File: src/rtl/card_dealer.sv
// Finite 52-card deck: fills in rank order, LFSR Fisher-Yates shuffle, deals one card per request.
// Latency: card 1 cycle after request in READY; requests while busy are held 1-deep until READY.
// Backpressure: none; a second request while one is pending is dropped, shuffle_req always wins.
module card_dealer #(
    parameter logic [15:0] SEED       = 16'hACE1,
    parameter logic        SHUFFLE_EN = 1'b1
) (
    input  logic       clk,
    input  logic       reset,
    input  logic       shuffle_req,
    input  logic       card_req,
    output logic       card_valid,
    output logic [5:0] card_value,
    output logic [3:0] card_rank,
    output logic       ready,
    output logic [5:0] cards_left,
    output logic       busy
);

    localparam logic [15:0] SEED_EFF = (SEED == 16'h0000) ? 16'hACE1 : SEED;

    typedef enum logic [1:0] {ST_FILL, ST_SHUFFLE, ST_READY} state_t;

    state_t      state_q, state_d;
    logic [5:0]  idx_q, idx_d;
    logic [5:0]  deal_ptr_q, deal_ptr_d;
    logic        pending_q, pending_d;
    logic [15:0] lfsr_q, lfsr_d, lfsr_step;
    logic        fill_en, swap_en, deal_en;
    logic [5:0]  mask, j, fill_tmp;
    logic [3:0]  fill_rank;
    logic [3:0]  deck [52];

    function automatic logic [5:0] rank_to_value(input logic [3:0] r);
        if (r == 4'd1)
            return 6'd11;
        else if (r >= 4'd11)
            return 6'd10;
        else
            return {2'b00, r};
    endfunction

    // Galois form of x^16+x^14+x^13+x^11+1
    assign lfsr_step = lfsr_q[0] ? ((lfsr_q >> 1) ^ 16'hB400) : (lfsr_q >> 1);

    always_comb begin
        mask = 6'd63;
        if (idx_q <= 6'd1)
            mask = 6'd1;
        else if (idx_q <= 6'd3)
            mask = 6'd3;
        else if (idx_q <= 6'd7)
            mask = 6'd7;
        else if (idx_q <= 6'd15)
            mask = 6'd15;
        else if (idx_q <= 6'd31)
            mask = 6'd31;
        j = lfsr_q[5:0] & mask;
    end

    // (idx mod 13) + 1 without a divider
    always_comb begin
        fill_tmp = idx_q + 6'd1;
        if (idx_q >= 6'd39)
            fill_tmp = idx_q - 6'd38;
        else if (idx_q >= 6'd26)
            fill_tmp = idx_q - 6'd25;
        else if (idx_q >= 6'd13)
            fill_tmp = idx_q - 6'd12;
        fill_rank = fill_tmp[3:0];
    end

    always_comb begin
        state_d    = state_q;
        idx_d      = idx_q;
        deal_ptr_d = deal_ptr_q;
        pending_d  = pending_q;
        lfsr_d     = (state_q == ST_SHUFFLE) ? lfsr_step : lfsr_q;
        fill_en    = 1'b0;
        swap_en    = 1'b0;
        deal_en    = 1'b0;
        case (state_q)
            ST_FILL: begin
                fill_en = 1'b1;
                if (card_req)
                    pending_d = 1'b1;
                if (idx_q == 6'd51)
                    state_d = SHUFFLE_EN ? ST_SHUFFLE : ST_READY;
                else
                    idx_d = idx_q + 6'd1;
            end
            ST_SHUFFLE: begin
                if (card_req)
                    pending_d = 1'b1;
                if (j <= idx_q) begin
                    swap_en = 1'b1;
                    if (idx_q == 6'd1) begin
                        state_d    = ST_READY;
                        deal_ptr_d = 6'd0;
                    end else begin
                        idx_d = idx_q - 6'd1;
                    end
                end
            end
            ST_READY: begin
                if (card_req || pending_q) begin
                    if (deal_ptr_q == 6'd52) begin
                        // Deck exhausted: rebuild and deliver this card afterwards
                        state_d    = ST_FILL;
                        idx_d      = 6'd0;
                        deal_ptr_d = 6'd0;
                        pending_d  = 1'b1;
                    end else begin
                        deal_en    = 1'b1;
                        deal_ptr_d = deal_ptr_q + 6'd1;
                        pending_d  = 1'b0;
                    end
                end
            end
            default: state_d = ST_FILL;
        endcase
        if (shuffle_req) begin
            state_d    = ST_FILL;
            idx_d      = 6'd0;
            deal_ptr_d = 6'd0;
            pending_d  = pending_q | card_req;
            swap_en    = 1'b0;
            deal_en    = 1'b0;
        end
    end

    always_ff @(posedge clk or negedge reset) begin
        if (!reset) begin
            state_q    <= ST_FILL;
            idx_q      <= 6'd0;
            deal_ptr_q <= 6'd0;
            pending_q  <= 1'b0;
            lfsr_q     <= SEED_EFF;
            card_valid <= 1'b0;
            card_rank  <= 4'd0;
            card_value <= 6'd0;
        end else begin
            state_q    <= state_d;
            idx_q      <= idx_d;
            deal_ptr_q <= deal_ptr_d;
            pending_q  <= pending_d;
            lfsr_q     <= lfsr_d;
            card_valid <= deal_en;
            if (deal_en) begin
                card_rank  <= deck[deal_ptr_q];
                card_value <= rank_to_value(deck[deal_ptr_q]);
            end
        end
    end

    // Deck contents are not reset; FILL always rebuilds them before use
    always_ff @(posedge clk) begin
        if (fill_en) begin
            deck[idx_q] <= fill_rank;
        end else if (swap_en) begin
            deck[idx_q] <= deck[j];
            deck[j]     <= deck[idx_q];
        end
    end

    assign ready      = (state_q == ST_READY);
    assign busy       = (state_q != ST_READY);
    assign cards_left = 6'd52 - deal_ptr_q;

endmodule

File: config.mk
export PLATFORM = ihp-sg13g2
export DESIGN_NAME = card_dealer
export DESIGN_NICKNAME = d
export VERILOG_FILES = /design/src/rtl/card_dealer.sv
export SDC_FILE = /design/constraint.sdc
export NUM_CORES = 1
export LEC_CHECK = 0
export ABC_AREA = 1
export BUFFER_PORTS_ARGS = -buffer_cell sg13g2_buf_2
export CAP_MARGIN = 30
export CORE_ASPECT_RATIO = 1.25
export CORE_MARGIN = 20
export CORE_UTILIZATION = 55
export CTS_CLUSTER_SIZE = 8
export DETAILED_ROUTE_END_ITERATION = 6
export GPL_ROUTABILITY_DRIVEN = 0
export PLACE_DENSITY = 0.8
export SYNTH_ARGS = -nofsm -noshare
export SYNTH_HDL_FRONTEND = slang
export SYNTH_SLANG_ARGS = --single-unit
File: constraint.sdc
create_clock -name clk -period 2 [get_ports clk]
set_input_delay 0.1 -clock clk [delete_from_list [all_inputs] [get_ports clk]]
set_output_delay 0.1 -clock clk [all_outputs]
set_load 0.01 [all_outputs]
File: ihp-sg13g2_excerpts/config.mk
# From ihp-sg13g2/config.mk (excerpt)
# A value set with ?= is a default, which the design's own settings replace.
export DONT_USE_CELLS += \
sg13g2_lgcp_1 \
sg13g2_sighold \
sg13g2_slgcp_1 \
sg13g2_dfrbp_2
export CORE_MARGIN ?= 17.5
export PLACE_DENSITY ?= 0.65
export MIN_ROUTING_LAYER    ?= Metal2
export MAX_ROUTING_LAYER    ?= Metal5
File: ihp-sg13g2_excerpts/tech.lef
# From ihp-sg13g2/lef/sg13g2_tech.lef (excerpt)
LAYER Metal1
  TYPE ROUTING ;
  DIRECTION HORIZONTAL ;
  PITCH 0.42 ;
  WIDTH 0.16 ;
END Metal1
LAYER Metal2
  TYPE ROUTING ;
  DIRECTION VERTICAL ;
  PITCH 0.48 ;
  WIDTH 0.20 ;
END Metal2
LAYER Metal3
  TYPE ROUTING ;
  DIRECTION HORIZONTAL ;
  PITCH 0.42 ;
  WIDTH 0.20 ;
END Metal3
LAYER Metal4
  TYPE ROUTING ;
  DIRECTION VERTICAL ;
  PITCH 0.48 ;
  WIDTH 0.20 ;
END Metal4
LAYER Metal5
  TYPE ROUTING ;
  DIRECTION HORIZONTAL ;
  PITCH 0.42 ;
  WIDTH 0.20 ;
END Metal5
# From ihp-sg13g2/lef/sg13g2_stdcell.lef (excerpt)
SITE CoreSite
  CLASS CORE ;
  SIZE 0.48 BY 3.78 ;
END CoreSite
File: ihp-sg13g2_excerpts/setRC.tcl
# From ihp-sg13g2/setRC.tcl (excerpt)
# kohm/um and pF/um, for estimates until the routed wires are extracted.
set_layer_rc -layer Metal2 -resistance 2.53519E-03 -capacitance 1.69121E-04
set_layer_rc -layer Metal3 -resistance 1.54329E-03 -capacitance 1.82832E-04
set_layer_rc -layer Metal4 -resistance 6.31424E-04 -capacitance 1.66454E-04
set_layer_rc -layer Metal5 -resistance 6.84051E-04 -capacitance 8.57431E-05
set_wire_rc -signal -resistance 2.07259E-03 -capacitance 1.73072E-04
set_wire_rc -clock -resistance 2.48603E-03 -capacitance 1.44812E-04
File: ihp-sg13g2_excerpts/cells.lib
/* Excerpt of the cell library that the flow read, with its values unchanged. Cells: for some kinds
   of gate, the type with the most instances after synthesis of run 1. Some cells of the worst setup
   path after layout of run 1 are included. Delay tables are given for some arcs of that path, cut
   to the rows and columns near its slews and loads. Everything else is left out. */
/* ihp-sg13g2/lib/sg13g2_stdcell_typ_1p20V_25C.lib */
library (sg13g2_stdcell_typ_1p20V_25C) {
  delay_model : table_lookup;
  capacitive_load_unit (1,pf);
  leakage_power_unit : "1pW";
  time_unit : "1ns";
  voltage_unit : "1V";
  input_threshold_pct_fall : 50;
  input_threshold_pct_rise : 50;
  nom_temperature : 25;
  nom_voltage : 1.2;
  output_threshold_pct_fall : 50;
  output_threshold_pct_rise : 50;
  slew_lower_threshold_pct_fall : 20;
  slew_lower_threshold_pct_rise : 20;
  slew_upper_threshold_pct_fall : 80;
  slew_upper_threshold_pct_rise : 80;
  operating_conditions (sg13g2_stdcell_typ_1p20V_25C) {
    process : 1;
    temperature : 25;
    voltage : 1.2;
  }
  lu_table_template (TIMING_DELAY_7x7ds1) {
    variable_1 : input_net_transition;
    variable_2 : total_output_net_capacitance;
  }
  cell (sg13g2_buf_16) {
    area : 45.36;
    pin (X) {
      direction : "output";
      function : "A";
      timing () {
        related_pin : "A";
        timing_sense : positive_unate;
        timing_type : combinational;
        cell_rise (TIMING_DELAY_7x7ds1) {
          index_1 ("0.0186, 0.0966, 0.174");
          index_2 ("0.001, 0.3744");
          values ( \
            "0.0559696, 0.129942", \
            "0.09361, 0.168776", \
            "0.118026, 0.195208" \
          );
        }
      }
    }
    pin (A) {
      direction : "input";
      capacitance : 0.0170499;
    }
  }
  cell (sg13g2_dfrbpq_1) {
    area : 48.9888;
    cell_leakage_power : 510.516;
    pin (Q) {
      direction : "output";
      function : "IQ";
    }
    pin (CLK) {
      direction : "input";
      capacitance : 0.00276968;
    }
    pin (D) {
      direction : "input";
      capacitance : 0.00141962;
    }
    pin (RESET_B) {
      direction : "input";
      capacitance : 0.00508666;
    }
    ff (IQ,IQN) {
      clear : "RESET_B'";
      clocked_on : "CLK";
      next_state : "D";
    }
  }
  cell (sg13g2_nand2_1) {
    area : 7.2576;
    cell_leakage_power : 81.2456;
    pin (Y) {
      direction : "output";
      function : "!(A*B)";
    }
    pin (A) {
      direction : "input";
      capacitance : 0.00288593;
    }
    pin (B) {
      direction : "input";
      capacitance : 0.00297812;
    }
  }
  cell (sg13g2_nand2_2) {
    area : 10.8864;
    pin (Y) {
      direction : "output";
      function : "!(A*B)";
      timing () {
        related_pin : "B";
        timing_sense : negative_unate;
        timing_type : combinational;
        cell_fall (TIMING_DELAY_7x7ds1) {
          index_1 ("0.0186, 0.0966, 0.174");
          index_2 ("0.001, 0.0468");
          values ( \
            "0.0335398, 0.133185", \
            "0.0573555, 0.170153", \
            "0.0707263, 0.201703" \
          );
        }
      }
    }
    pin (A) {
      direction : "input";
      capacitance : 0.00559162;
    }
    pin (B) {
      direction : "input";
      capacitance : 0.00571313;
    }
  }
  cell (sg13g2_nor2_1) {
    area : 7.2576;
    cell_leakage_power : 82.9235;
    pin (Y) {
      direction : "output";
      function : "!(A+B)";
    }
    pin (A) {
      direction : "input";
      capacitance : 0.00304068;
    }
    pin (B) {
      direction : "input";
      capacitance : 0.00291906;
    }
  }
  cell (sg13g2_nor3_2) {
    area : 16.3296;
    pin (Y) {
      direction : "output";
      function : "!(A+B+C)";
      timing () {
        related_pin : "A";
        timing_sense : negative_unate;
        timing_type : combinational;
        cell_rise (TIMING_DELAY_7x7ds1) {
          index_1 ("0.0186, 0.0966");
          index_2 ("0.001, 0.0468, 0.078");
          values ( \
            "0.0698204, 0.274513, 0.411829", \
            "0.0948904, 0.301871, 0.439684" \
          );
        }
      }
    }
    pin (A) {
      direction : "input";
      capacitance : 0.00575969;
    }
    pin (B) {
      direction : "input";
      capacitance : 0.0057518;
    }
    pin (C) {
      direction : "input";
      capacitance : 0.00557185;
    }
  }
  cell (sg13g2_o21ai_1) {
    area : 9.072;
    pin (Y) {
      direction : "output";
      function : "!((A1+A2)*B1)";
      timing () {
        related_pin : "A2";
        timing_sense : negative_unate;
        timing_type : combinational;
        cell_rise (TIMING_DELAY_7x7ds1) {
          index_1 ("0.0186, 0.0966, 0.174");
          index_2 ("0.001, 0.0234, 0.039");
          values ( \
            "0.0584838, 0.216364, 0.323736", \
            "0.0878974, 0.251992, 0.359716", \
            "0.108542, 0.286795, 0.394957" \
          );
        }
      }
    }
    pin (A1) {
      direction : "input";
      capacitance : 0.00337155;
    }
    pin (A2) {
      direction : "input";
      capacitance : 0.0033406;
    }
    pin (B1) {
      direction : "input";
      capacitance : 0.00320963;
    }
  }
}
# Word-level counts from Yosys, hierarchy flattened
# Memories as Yosys holds them, arrays and structs flattened.
# Index checks and enable logic that the tools add are counted.
# W data, S select, Z words.
# op_classes
addsub	7
multipliers	0
div	0
magnitude_cmp	10
n_eq_ne	15
shifts	0
muxes	50
n_bitwise	4
n_reduce_logical	10
# op_table
op	count
$mux W6	16
$mux W4	6
$pmux W6 S3	1
$mux W1	17
$mux W16	1
$add A6 B1 Y6 const B	2
$eq A6 B6 Y1 const B	2
$mux W2	6
$ne A3 B2 Y1 const B	4
$pmux W6 S2	1
$ne A3 B3 Y1 const B	3
$sub A4 B4 Y4 const B	2
$and A6 B6 Y6	1
$eq A6 B1 Y1 const B	1
$ge A6 B4 Y1 const B	1
$ge A6 B5 Y1 const B	1
$ge A6 B6 Y1 const B	1
$le A6 B1 Y1 const B	1
$le A6 B2 Y1 const B	1
$le A6 B3 Y1 const B	1
$le A6 B4 Y1 const B	1
$le A6 B5 Y1 const B	1
$le A6 B6 Y1	1
$pmux W2 S3	1
other kinds (21)	23
# totals
reg_bits	42
latchBits	0
ram_bits	208
mem_bits_ro	0
input_bits	4
out_inout_bits	19
elab_cells	105
n_memories	1
# mem_list
name	words	word_bits	rd	rd_clocked_by_memory_dff	write_ports	line	source
deck	52	4	3	0	2	32	logic [3:0] deck [52];

# Longest topological paths before layout
# Gate-level depths: netlist of run 1.
# depth
ltp_word	15
depth_mapped	25

# Worst setup path after synthesis of run 1
# OpenSTA, ideal clock, no wires.
# synth_path
kind	reg2reg
startpoint	register idx_q[4]
endpoint	memory deck[24][2]
setup_time_ns	0.118
t_arrival_ns	1.736
required_time_ns	1.882
slack_ns	0.145
stages_incl_launch_ff	24
n_path_buf	8
synth_period_minus_slack_ns	1.855
path_cell_list	dfrbpq_1 > buf_16 > nor2_1 > buf_4 > nand2_2 > nor2_2 > nor2b_2 > nand2_1 > buf_4 > nand3_1 > buf_1 > buf_8 > buf_8 > o21ai_1 > nor2_1 > nand2_1 > nand2_1 > nand2_1 > nor2_1 > nand2_1 > buf_4 > buf_4 > nand3_1 > nand2_1
# synth_lines
item	line	source
from (decl)	25	logic [5:0] idx_q, idx_d;
from (signal assigned)	144	idx_q <= idx_d;
to (decl)	32	

# Use of the excerpt's cells after synthesis of run 1
# synth_cells_by_type
cell_type	count	area_um2
nand2_1	648	4702.9
nor2_1	404	2932.1
dfrbpq_1	248	12149.2
o21ai_1	137	1242.9
nor3_2	36	587.9
nand2_2	20	217.7
buf_16	4	181.4
types not in the excerpt (30)	1332	12586.8
all cells	2829	34600.9

# Slew, load and delay along the final worst setup path of run 1
# With extracted wires. A load is pins plus wire; the timer also models wire resistance, so a delay can differ from the table's value at that load.
# layout_launch
kind	reg2reg
launch_clock_arrival_ns	0.3088
# layout_path_arcs
cell_type	pins	edges	wire_delay_in_ns	in_slew_ns	load_cap_pF	arc_delay_ns
dfrbpq_2	CLK->Q	rise->fall	0.0000	0.0272	0.0361	0.2186
buf_1	A->X	fall->fall	0.0002	0.0677	0.0164	0.1117
nor3_2	A->Y	fall->rise	0.0004	0.0598	0.0216	0.1754
nand2_2	B->Y	rise->fall	0.0006	0.1656	0.0187	0.1190
buf_2	A->X	fall->fall	0.0001	0.0805	0.0100	0.1021
nor2b_2	B_N->Y	fall->fall	0.0001	0.0297	0.0244	0.1056
nand2_2	A->Y	fall->rise	0.0004	0.0550	0.0067	0.0388
nand2_2	B->Y	rise->fall	0.0000	0.0423	0.0082	0.0572
nand2_2	A->Y	fall->rise	0.0001	0.0496	0.0066	0.0371
nand2_2	A->Y	rise->fall	0.0001	0.0407	0.0126	0.0606
nand2_2	A->Y	fall->rise	0.0001	0.0566	0.0069	0.0396
nand2_2	A->Y	rise->fall	0.0001	0.0483	0.0108	0.0589
buf_1	A->X	fall->fall	0.0001	0.0520	0.0062	0.0796
nand2_2	A->Y	fall->rise	0.0000	0.0294	0.0293	0.0659
buf_8	A->X	rise->rise	0.0001	0.0809	0.0404	0.1013
buf_16	A->X	rise->rise	0.0015	0.0348	0.0764	0.0784
nand2_2	A->Y	rise->fall	0.0015	0.0324	0.0154	0.0642
buf_8	A->X	fall->fall	0.0002	0.0843	0.0603	0.1152
o21ai_1	A2->Y	fall->rise	0.0007	0.0384	0.0215	0.2114
nor2_1	B->Y	rise->fall	0.0004	0.2436	0.0056	0.0850
nor2_1	A->Y	fall->rise	0.0001	0.0609	0.0068	0.0900
nand2_1	A->Y	rise->fall	0.0001	0.0753	0.0048	0.0648
# layout_capture
t_arrival_ns	2.3961
required_time_ns	2.1828
slack_ns	-0.2132

==> flow_summary.toml, run 1 <==
[clock_tree]
clock_latency_ns = 0.32
numClockSinks = 248
cts_tree = "done"
cts_buffers = 40
max-clock-path-buffers = 3
cts_max_level = 3
root_buffer = "buf_8"
clk_pin_slew_worst_paths_ns = 0.03

[final_layout]
num_antenna_cells = 0
final_cell_mix = "nand2_1 (550), buf_1 (357), nor2_1 (330)"
area_growth_pct = 27.1
multi_input_area_mm2 = 0.0194
n_fill_cell = 2790
drive_gt1_share_pct = 20.8
fin_nets = 3519
final_common_cell = "nand2_1"
ff_latch_area_mm2 = 0.0122

[drt]
antenna_left = 0
via_per_inst = 7.04
drt_iter0_markers = 3068
num_vias = 24700
routedLengthmetal2_um = 45900
wl_metal3_um = 43300
wl_per_cell_um = 33.5
drt-pass1-iter-count = 5
dr_wl_metal4_um = 26200
routed_wl_um = 118000
drcViolationCount = 0

[outcome]
status = "finished, violations left"
failed_checks = "negative setup slack"

[synthesis]
ys.warnings.count = 1
syn_area_mm2 = 0.0346
synth_compound_area_share_pct = 16.1
seq_area_frac_synth_pct = 35.1
netlist_instances = 2829
yosysUniqueCellTypes = 37
yosys_register_bits = 248
synthXorXnorAreaFrac_pct = 0.420
synth_comb_area_leader = "simple AND/OR/NAND/NOR gates"
synth_mux_area_share_pct = 0.0524
syn_area_per_cell_um2 = 12.2
synthSimpleGateAreaFrac_pct = 37.0

[grt]
grt_max_degree = 9
grt_pass1_wl_um = 163000
gr-total-overflow = 0
grt_antenna_before_repair = 0
grt_usage_pct = 16.9
first_global_vias = 21500

[sta]
setup_viol = 206
setup_tns_ns = -27.86
max_freq_ghz = 0.452
worstMarginPinSlew_ns = 0.468
drv_fanout = 0
fin_ws_ns = -0.213
report.final.slew_viol_count = 0
hold_viol = 0
finClkSkew_ns = 0.0172
grt_setup_unrepaired = "yes"
maxSlewHeadroom_pct = 81.3
hold_ws_ns = 0.0960
period_minus_slack_ns = 2.21
post-route-period-util_pct = 111

[floorplanning]
fp.dieH_um = 320
initial_core_util_pct = 56.0
die_w_um = 264
fp.dieArea_mm2 = 0.0847
ios = 23
design.core.area_mm2 = 0.0619
taps = 0
num_rows = 73

[worst_setup_path]
cp.arrival_ns = 2.40
start_kind = "register"
cp-end-kind = "register"
crit_type = "reg -> reg"
path_max_fanout = 8
rr_startpoint = "idx_q[2]$_DFFE_PN0P_"
critPathLaunch = "idx_q[2]$_DFFE_PN0P_"
cp.required_ns = 2.18

[pwr]
max-vdd-ir-drop_mv = 10.9
powerDensity_mw_per_mm2 = 322
p_leak_nw = 1460

[hold_path]
hp-start = "shuffle_req"
hold_class = "in -> reg"

[placement]
portBuffers = 20
dp_hpwl_um = 88300
pre_cts_slack_ns = -0.304

[run]
drv_cap = 0
-- where the power goes --
group	internal, mW	switching (mW)	total [mW]
sequential	7.13	0.363	7.49
combinational	0.986	1.54	2.53
clock	2.65	1.52	4.17
-- cells in the mapped netlist --
cell type | instances | area, µm²
a21o_1 | 11 | 140
a21oi_1 | 168 | 1520
a21oi_2 | 1 | 14.5
a221oi_1 | 10 | 145
a22oi_1 | 231 | 2510
and2_1 | 12 | 109
and3_1 | 2 | 25.4
buf_1 | 87 | 631
buf_16 | 4 | 181
buf_2 | 80 | 726
buf_4 | 54 | 784
buf_8 | 15 | 354
dfrbpq_1 | 248 | 12100
inv_1 | 177 | 963
inv_16 | 2 | 68.9
inv_2 | 25 | 181
inv_4 | 1 | 10.9
mux2_1 | 1 | 18.1
nand2_1 | 648 | 4700
nand2_2 | 20 | 218
nand2b_1 | 15 | 136
nand2b_2 | 7 | 102
nand3_1 | 209 | 1900
nand3b_1 | 3 | 38.1
nand4_1 | 31 | 337
nor2_1 | 404 | 2930
nor2_2 | 50 | 544
nor2b_1 | 91 | 826
nor2b_2 | 2 | 25.4
nor3_1 | 33 | 299
nor3_2 | 36 | 588
nor4_1 | 2 | 21.8
o21ai_1 | 137 | 1240
tiehi | 1 | 7.26
tielo | 1 | 7.26
xnor2_1 | 9 | 131
xor2_1 | 1 | 14.5
-- what timing repair did --
item,4_1_cts,5_1_grt
pin swaps,41,129
resized for setup,132,274
setup buffers,50,78
hold buffers,1,0
endpoints found under the setup margin,206,213
hold endpoints to repair,2,0
-- logic make-up (layout without fill, tap and decap cells) --
logic type	after synthesis	in the layout
multiplexers	1	1
AO/OA/AOI/OAI	558	558
other	2	210
flip-flops	248	248
XOR/XNOR	10	10
AND/OR/NAND/NOR	1565	1565
buffers and inverters	445	922
-- worst max-delay path: stages (launching register included) --
cell      delay, ns
dfrbpq_2       0.22
buf_1          0.11
nor3_2         0.18
nand2_2        0.12
buf_2          0.10
nor2b_2        0.11
nand2_2        0.04
nand2_2        0.06
nand2_2        0.04
nand2_2        0.06
nand2_2        0.04
nand2_2        0.06
buf_1          0.08
nand2_2        0.07
buf_8          0.10
buf_16         0.08
nand2_2        0.06
buf_8          0.12
o21ai_1        0.21
nor2_1         0.08
nor2_1         0.09
nand2_1        0.06
-- final cells by class --
| type | count | share of cell area [%] |
|---|---|---|
| repair buffers | 676 | 18.1 |
| inverters | 205 | 2.85 |
| multi-input cells | 2134 | 44.1 |
| tie cells | 210 | 3.46 |
| flip-flops and latches | 248 | 27.6 |
| clock buffers | 41 | 3.78 |
-- registers in the layout, summed over array words and instances (netlist names) --
register and flops:
state_q 2, deck 208, card_valid 1, card_rank 4
pending_q 1, card_value 4, lfsr_q 16, idx_q 6
deal_ptr_q 6
-- metrics by stage --
step	util (%)	power [mW]	cells	area, µm²
2_1_floorplan	-	8.55	3037	36100
3_3_place_gp	63.2	9.59	3348	39100
3_5_place_dp	63.2	9.64	3349	39100
4_1_cts	67.8	13.8	3438	42000
5_1_grt	71.1	14.5	3514	44000
6_report	71.1	14.2	3514	44000
-- worst paths after layout --
kind                                            endpoint  depth (start not counted)  slack, ns
worst max register to register     deck[31][2]$_DFFE_PP_                         21      -0.21
min in group asynchronous         lfsr_q[15]$_DFFE_PN1P_                          2       0.35
max in group asynchronous       card_rank[1]$_DFFE_PN0P_                          5       1.03
worst max-delay path               deck[31][2]$_DFFE_PP_                         21      -0.21
worst min register to register    lfsr_q[11]$_DFFE_PN1P_                          1       0.27
worst min-delay path              state_q[0]$_DFFE_PN0P_                          4        0.1
-- per-layer routing --
metal	vias up	global-route usage (%)	part of all wire (%)
Metal3	2808	23.6	37
Metal4	348	6.61	22
Metal5	-	0.250	2.0
Metal1	10700	-	-
Metal2	10900	39.6	39
Power figures use the tool's default switching activity.
==> run 2: changes to the inputs <==
--- a/config.mk
+++ b/config.mk
@@ -18,3 +18,4 @@
 export SYNTH_ARGS = -nofsm -noshare
 export SYNTH_HDL_FRONTEND = slang
 export SYNTH_SLANG_ARGS = --single-unit
+export TNS_END_PERCENT = 1
==> constraint.sdc (replaced) <==
create_clock -name clk -period 2 [get_ports clk]
set_input_delay 0.1 -clock clk [delete_from_list [all_inputs] [get_ports clk]]
set_output_delay 0.1 -clock clk [all_outputs]
set_load 0.005 [all_outputs]
==> flow_summary.toml, run 2 (synthesis gave the netlist of run 1 again) <==
[sta]
report.final.slew_viol_count = 0
fin_ws_ns = -0.146
worstMarginPinSlew_ns = 0.430
period_minus_slack_ns = 2.15
grt_setup_unrepaired = "yes"
max_freq_ghz = 0.466
hold_viol = 0
drv_fanout = 0
setup_tns_ns = -18.99
setup_viol = 204
post-route-period-util_pct = 107
finClkSkew_ns = 0.0175
maxSlewHeadroom_pct = 82.8

[worst_setup_path]
cp.arrival_ns = 2.32
cp-end-kind = "register"
path_cells = "inv_1 -> buf_1 -> buf_1 -> nor2_1 -> a221oi_1 -> inv_1 -> nor2b_1 -> a221oi_1 -> o21ai_1 -> nand2_2 -> buf_8 -> buf_16 -> nand2_2 -> nand2_1"
r2r_setup_slack_ns = -0.15
path_buf_inv = 6
max_stage_delay_ns = 0.22
crit_family = "buffers and inverters"
path_max_fanout = 8
reg2reg_depth = 14
cp.required_ns = 2.18
cp_slowest_cell = "buf_1"
start_kind = "register"
reg2reg_to = "deck[23][3]$_DFFE_PP_"
rr_startpoint = "idx_q[3]$_DFFE_PN0P_"
crit_type = "reg -> reg"

[drt]
num_vias = 24000
wl_per_cell_um = 32.7
routedLengthmetal2_um = 44000
dr_wl_metal4_um = 24100
via_per_inst = 6.95
antenna_left = 0
drcViolationCount = 0
wl_metal3_um = 43000
routed_wl_um = 113000
drt_iter0_markers = 2933
drt-pass1-iter-count = 5

[final_layout]
multi_input_area_mm2 = 0.0191
stdcell_count = 3451
final_cell_mix = "nand2_1 (599), nor2_1 (361), buf_1 (327)"
utilization_pct = 68.8
largest_registers = "deck (208), lfsr_q (16)"
largest_reg_flops = 208
n_fill_cell = 3003
drive_gt1_share_pct = 17.3
area_growth_pct = 22.9
final_common_cell = "nand2_1"
ff_latch_area_mm2 = 0.0122
num_antenna_cells = 0
top_register = "deck"
fin_nets = 3456

[outcome]
failed_checks = "negative setup slack"
status = "finished, violations left"

[clock_tree]
cts_tree = "done"
max-clock-path-buffers = 3
clock_latency_ns = 0.32
numClockSinks = 248
cts_max_level = 3
cts_buffers = 40
root_buffer = "buf_8"
clk_pin_slew_worst_paths_ns = 0.03

[grt]
grt_antenna_before_repair = 0
first_global_vias = 21400
gr-total-overflow = 0
grt_max_degree = 9
grt_pass1_wl_um = 162000
grt_usage_pct = 16.8

[floorplanning]
fp.dieArea_mm2 = 0.0847
initial_core_util_pct = 56.0
die_w_um = 264
design.core.area_mm2 = 0.0619
num_rows = 73
fp.dieH_um = 320
taps = 0
ios = 23

[placement]
portBuffers = 20
dp_hpwl_um = 88300
placed_cells = 3349

[pwr]
p_leak_nw = 1500
max-vdd-ir-drop_mv = 8.70
powerDensity_mw_per_mm2 = 329

[hold_path]
hold_class = "in -> reg"
holdPathStages = 4
whs_endpoint = "state_q[0]$_DFFE_PN0P_"
hp-start = "shuffle_req"

[run]
drv_cap = 0
run 2: cell types whose count changed in the layout (fill, tap and decap cells not counted), moves of 8 or more:
cell	previous run	this run
nor2_1	330	361
buf_1	357	327
nor2_2	124	93
buf_2	134	126
nand2_1	550	599
buf_8	129	104
nand2_2	118	69
run 2: metrics by stage:
step	cell area, µm²	total power [mW]	setup slack, ns	hold WS (ns)
final	42500	14.0	-0.146	0.0981
after floorplan	36100	8.55	0.145	0.197
after global routing	42500	14.3	-0.230	0.0851
after global placement	39100	9.59	-0.277	0.258
after CTS	41700	13.8	-0.0248	0.0544
after detailed placement	39100	9.64	-0.304	0.271
run 2: power breakdown:
| group | internal, mW | switching, mW |
|---|---|---|
| registers | 7.13 | 0.358 |
| logic | 0.904 | 1.47 |
| clock network | 2.65 | 1.50 |
run 2: how the worst max path moves through the flow:
stage,to,depth (start not counted),start
2_1_floorplan,deck[24][2]$_DFFE_PP_,23,idx_q[4]$_DFFE_PN0P_
3_5_place_dp,deck[8][3]$_DFFE_PP_,19,idx_q[2]$_DFFE_PN0P_
4_1_cts,deck[19][1]$_DFFE_PP_,16,idx_q[0]$_DFFE_PN0P_
3_3_place_gp,deck[31][1]$_DFFE_PP_,16,idx_q[0]$_DFFE_PN0P_
6_report,deck[23][3]$_DFFE_PP_,14,idx_q[3]$_DFFE_PN0P_
5_1_grt,deck[31][2]$_DFFE_PP_,20,idx_q[2]$_DFFE_PN0P_
run 2: cell type report:
type,count,area share (%)
multi-input cells,2134,44.8
flip-flops and latches,248,28.6
repair buffers,613,16.2
clock buffers,41,3.91
tie cells,210,3.58
inverters,205,2.91
run 2: per-layer routing:
layer	part of all wire (%)	GRT usage, %	up-vias
Metal3	38	23.5	2594
Metal4	21	6.60	230
Metal5	1.5	0.278	-
Metal2	39	39.2	10600
Metal1	-	-	10600
run 2: timing repair:
action,4_1_cts,5_1_grt
setup buffers,36,27
hold buffers,1,0
setup endpoints to repair,206,212
gates resized for setup,120,117
pin swaps,39,48
hold endpoints to repair,2,0
run 2: worst min-delay path: cells and delay by family:
| kind | cells | cell delay (ns) |
|---|---|---|
| buffers and inverters | 1 | 0.11 |
| AND/OR/NAND/NOR | 3 | 0.15 |
==> run 3: changes to the inputs <==
--- a/config.mk
+++ b/config.mk
@@ -8,13 +8,15 @@
 export ABC_AREA = 1
 export BUFFER_PORTS_ARGS = -buffer_cell sg13g2_buf_2
 export CAP_MARGIN = 30
+export CELL_PAD_IN_SITES_DETAIL_PLACEMENT = 0
+export CELL_PAD_IN_SITES_GLOBAL_PLACEMENT = 1
 export CORE_ASPECT_RATIO = 1.25
 export CORE_MARGIN = 20
-export CORE_UTILIZATION = 55
+export CORE_UTILIZATION = 50
 export CTS_CLUSTER_SIZE = 8
 export DETAILED_ROUTE_END_ITERATION = 6
 export GPL_ROUTABILITY_DRIVEN = 0
-export PLACE_DENSITY = 0.8
+export PLACE_DENSITY = 0.92
 export SYNTH_ARGS = -nofsm -noshare
 export SYNTH_HDL_FRONTEND = slang
 export SYNTH_SLANG_ARGS = --single-unit
==> flow_summary.toml, run 3 (synthesis gave the netlist of run 1 again) <==
[grt]
grt_antenna_before_repair = 0
first_global_vias = 21500
grt_pass1_wl_um = 166000
grt_usage_pct = 15.9
gr-total-overflow = 0
grt_max_degree = 9

[worst_setup_path]
cp.arrival_ns = 2.35
start_kind = "register"
cp-endpoint = "deck[30][3]$_DFFE_PP_"
crit_type = "reg -> reg"
path_max_fanout = 8
r2r_setup_slack_ns = -0.21
rr_startpoint = "idx_q[5]$_DFFE_PN0P_"
critPathLaunch = "idx_q[5]$_DFFE_PN0P_"
cp.required_ns = 2.14
reg2reg_depth = 19
reg2reg_to = "deck[30][3]$_DFFE_PP_"
cp-end-kind = "register"

[sta]
worstMarginPinSlew_ns = 0.435
setup_tns_ns = -24.49
post-route-period-util_pct = 110
max_freq_ghz = 0.453
grt_setup_unrepaired = "yes"
report.final.slew_viol_count = 0
maxSlewHeadroom_pct = 82.7
fin_ws_ns = -0.207
finClkSkew_ns = 0.0142
drv_fanout = 0
setup_viol = 206
period_minus_slack_ns = 2.21
hold_viol = 0

[drt]
routed_wl_um = 115000
antenna_left = 0
via_per_inst = 6.79
drt_iter0_markers = 2805
topRoutingLayerUsed = "Metal5"
wl_per_cell_um = 33.2
wl_metal3_um = 45100
drt-pass1-iter-count = 5
routedLengthmetal2_um = 47500
drcViolationCount = 0
num_vias = 23600
dr_wl_metal4_um = 21100

[pwr]
total_power_mw = 14.5
p_leak_nw = 1850
max-vdd-ir-drop_mv = 16.5
powerDensity_mw_per_mm2 = 338

[final_layout]
final_common_cell = "nand2_1"
area_growth_pct = 23.7
num_antenna_cells = 0
drive_gt1_share_pct = 17.1
largest_reg_flops = 208
final_cell_mix = "nand2_1 (589), nor2_1 (370), buf_1 (352)"
largest_registers = "deck (208), lfsr_q (16)"
fin_nets = 3481
top_register = "deck"

[placement]
pre_cts_slack_ns = -0.326
dp_hpwl_um = 91500
portBuffers = 20

[clock_tree]
cts_tree = "done"
cts_max_level = 3
max-clock-path-buffers = 3
clk_pin_slew_worst_paths_ns = 0.03
root_buffer = "buf_16"
clock_latency_ns = 0.27
cts_buffers = 40
numClockSinks = 248

[floorplanning]
num_rows = 77
die_w_um = 275
ios = 23
fp.dieArea_mm2 = 0.0920
fp.dieH_um = 334
taps = 0
design.core.area_mm2 = 0.0683
initial_core_util_pct = 50.7

[run]
drv_cap = 0

[outcome]
failed_checks = "negative setup slack"
status = "finished, violations left"

[hold_path]
hold_class = "in -> reg"
run 3: cell types whose count changed in the layout (fill, tap and decap cells not counted), moves of 7 or more:
| cell | previous run | this run |
|---|---|---|
| nor2_2 | 93 | 84 |
| nand2_2 | 69 | 79 |
| buf_1 | 327 | 352 |
| nand2_1 | 599 | 589 |
| inv_2 | 24 | 31 |
| buf_8 | 104 | 95 |
| buf_16 | 38 | 47 |
| nor2_1 | 361 | 370 |
run 3: worst min path at each step:
stage,slack [ns],to,startpoint,cells past startpoint
floorplan,0.20,card_rank[0]$_DFFE_PN0P_,reset,0
global placement,0.26,lfsr_q[14]$_DFFE_PN0P_,lfsr_q[15]$_DFFE_PN1P_,1
detailed placement,0.26,lfsr_q[14]$_DFFE_PN0P_,lfsr_q[15]$_DFFE_PN1P_,1
CTS,0.06,idx_q[3]$_DFFE_PN0P_,shuffle_req,4
global route,0.07,idx_q[3]$_DFFE_PN0P_,shuffle_req,4
finish,0.13,idx_q[3]$_DFFE_PN0P_,shuffle_req,4
run 3: layer usage:
layer	vias to the layer above	GRT usage, %
Metal1	10600	-
Metal2	10600	37.4
Metal3	2234	22.6
Metal4	173	5.49
Metal5	-	0.182
run 3: worst max-delay path, stage by stage (launching register included):
cell,delay (ns)
dfrbpq_2,0.20
nor2_2,0.11
nand3_1,0.14
nand2_2,0.13
buf_2,0.13
buf_1,0.07
nand3_1,0.15
buf_2,0.18
buf_2,0.11
nor2_1,0.08
nor3_1,0.06
nand2_1,0.05
nand3_1,0.09
nand3_1,0.08
nand2_1,0.07
nand2_2,0.06
buf_4,0.13
buf_8,0.09
nand2_1,0.06
nand2_1,0.05
run 3: area by class of cell:
type,count,area [µm²]
Timing Repair Buffer,638,7050
Clock buffer,41,1860
Inverter,205,1250
Fill cell,3704,25500
Tie cell,210,1520
Sequential cell,248,12200
Multi-Input combinational cell,2134,19000
run 3: report_power, final:
part | internal, mW | switching, mW
Clock | 2.98 | 1.57
Combinational | 0.908 | 1.50
Sequential | 7.13 | 0.355
Total | 11.0 | 3.43
run 3: timing repair:
action,in CTS,in global routing
pin swaps,28,27
endpoints found under the hold margin,1,0
setup buffers,35,16
resized for setup,116,107
endpoints found under the setup margin,210,218
hold buffers,1,0
run 3: per-stage QoR:
step	util (%)	hold WS [ns]	instance area, µm²	cells
3_5_place_dp	57.7	0.258	39400	3385
3_3_place_gp	57.7	0.256	39400	3385
5_1_grt	62.7	0.0722	42800	3476
6_report	62.7	0.133	42800	3476
2_1_floorplan	-	0.197	36100	3037
4_1_cts	61.7	0.0615	42100	3461
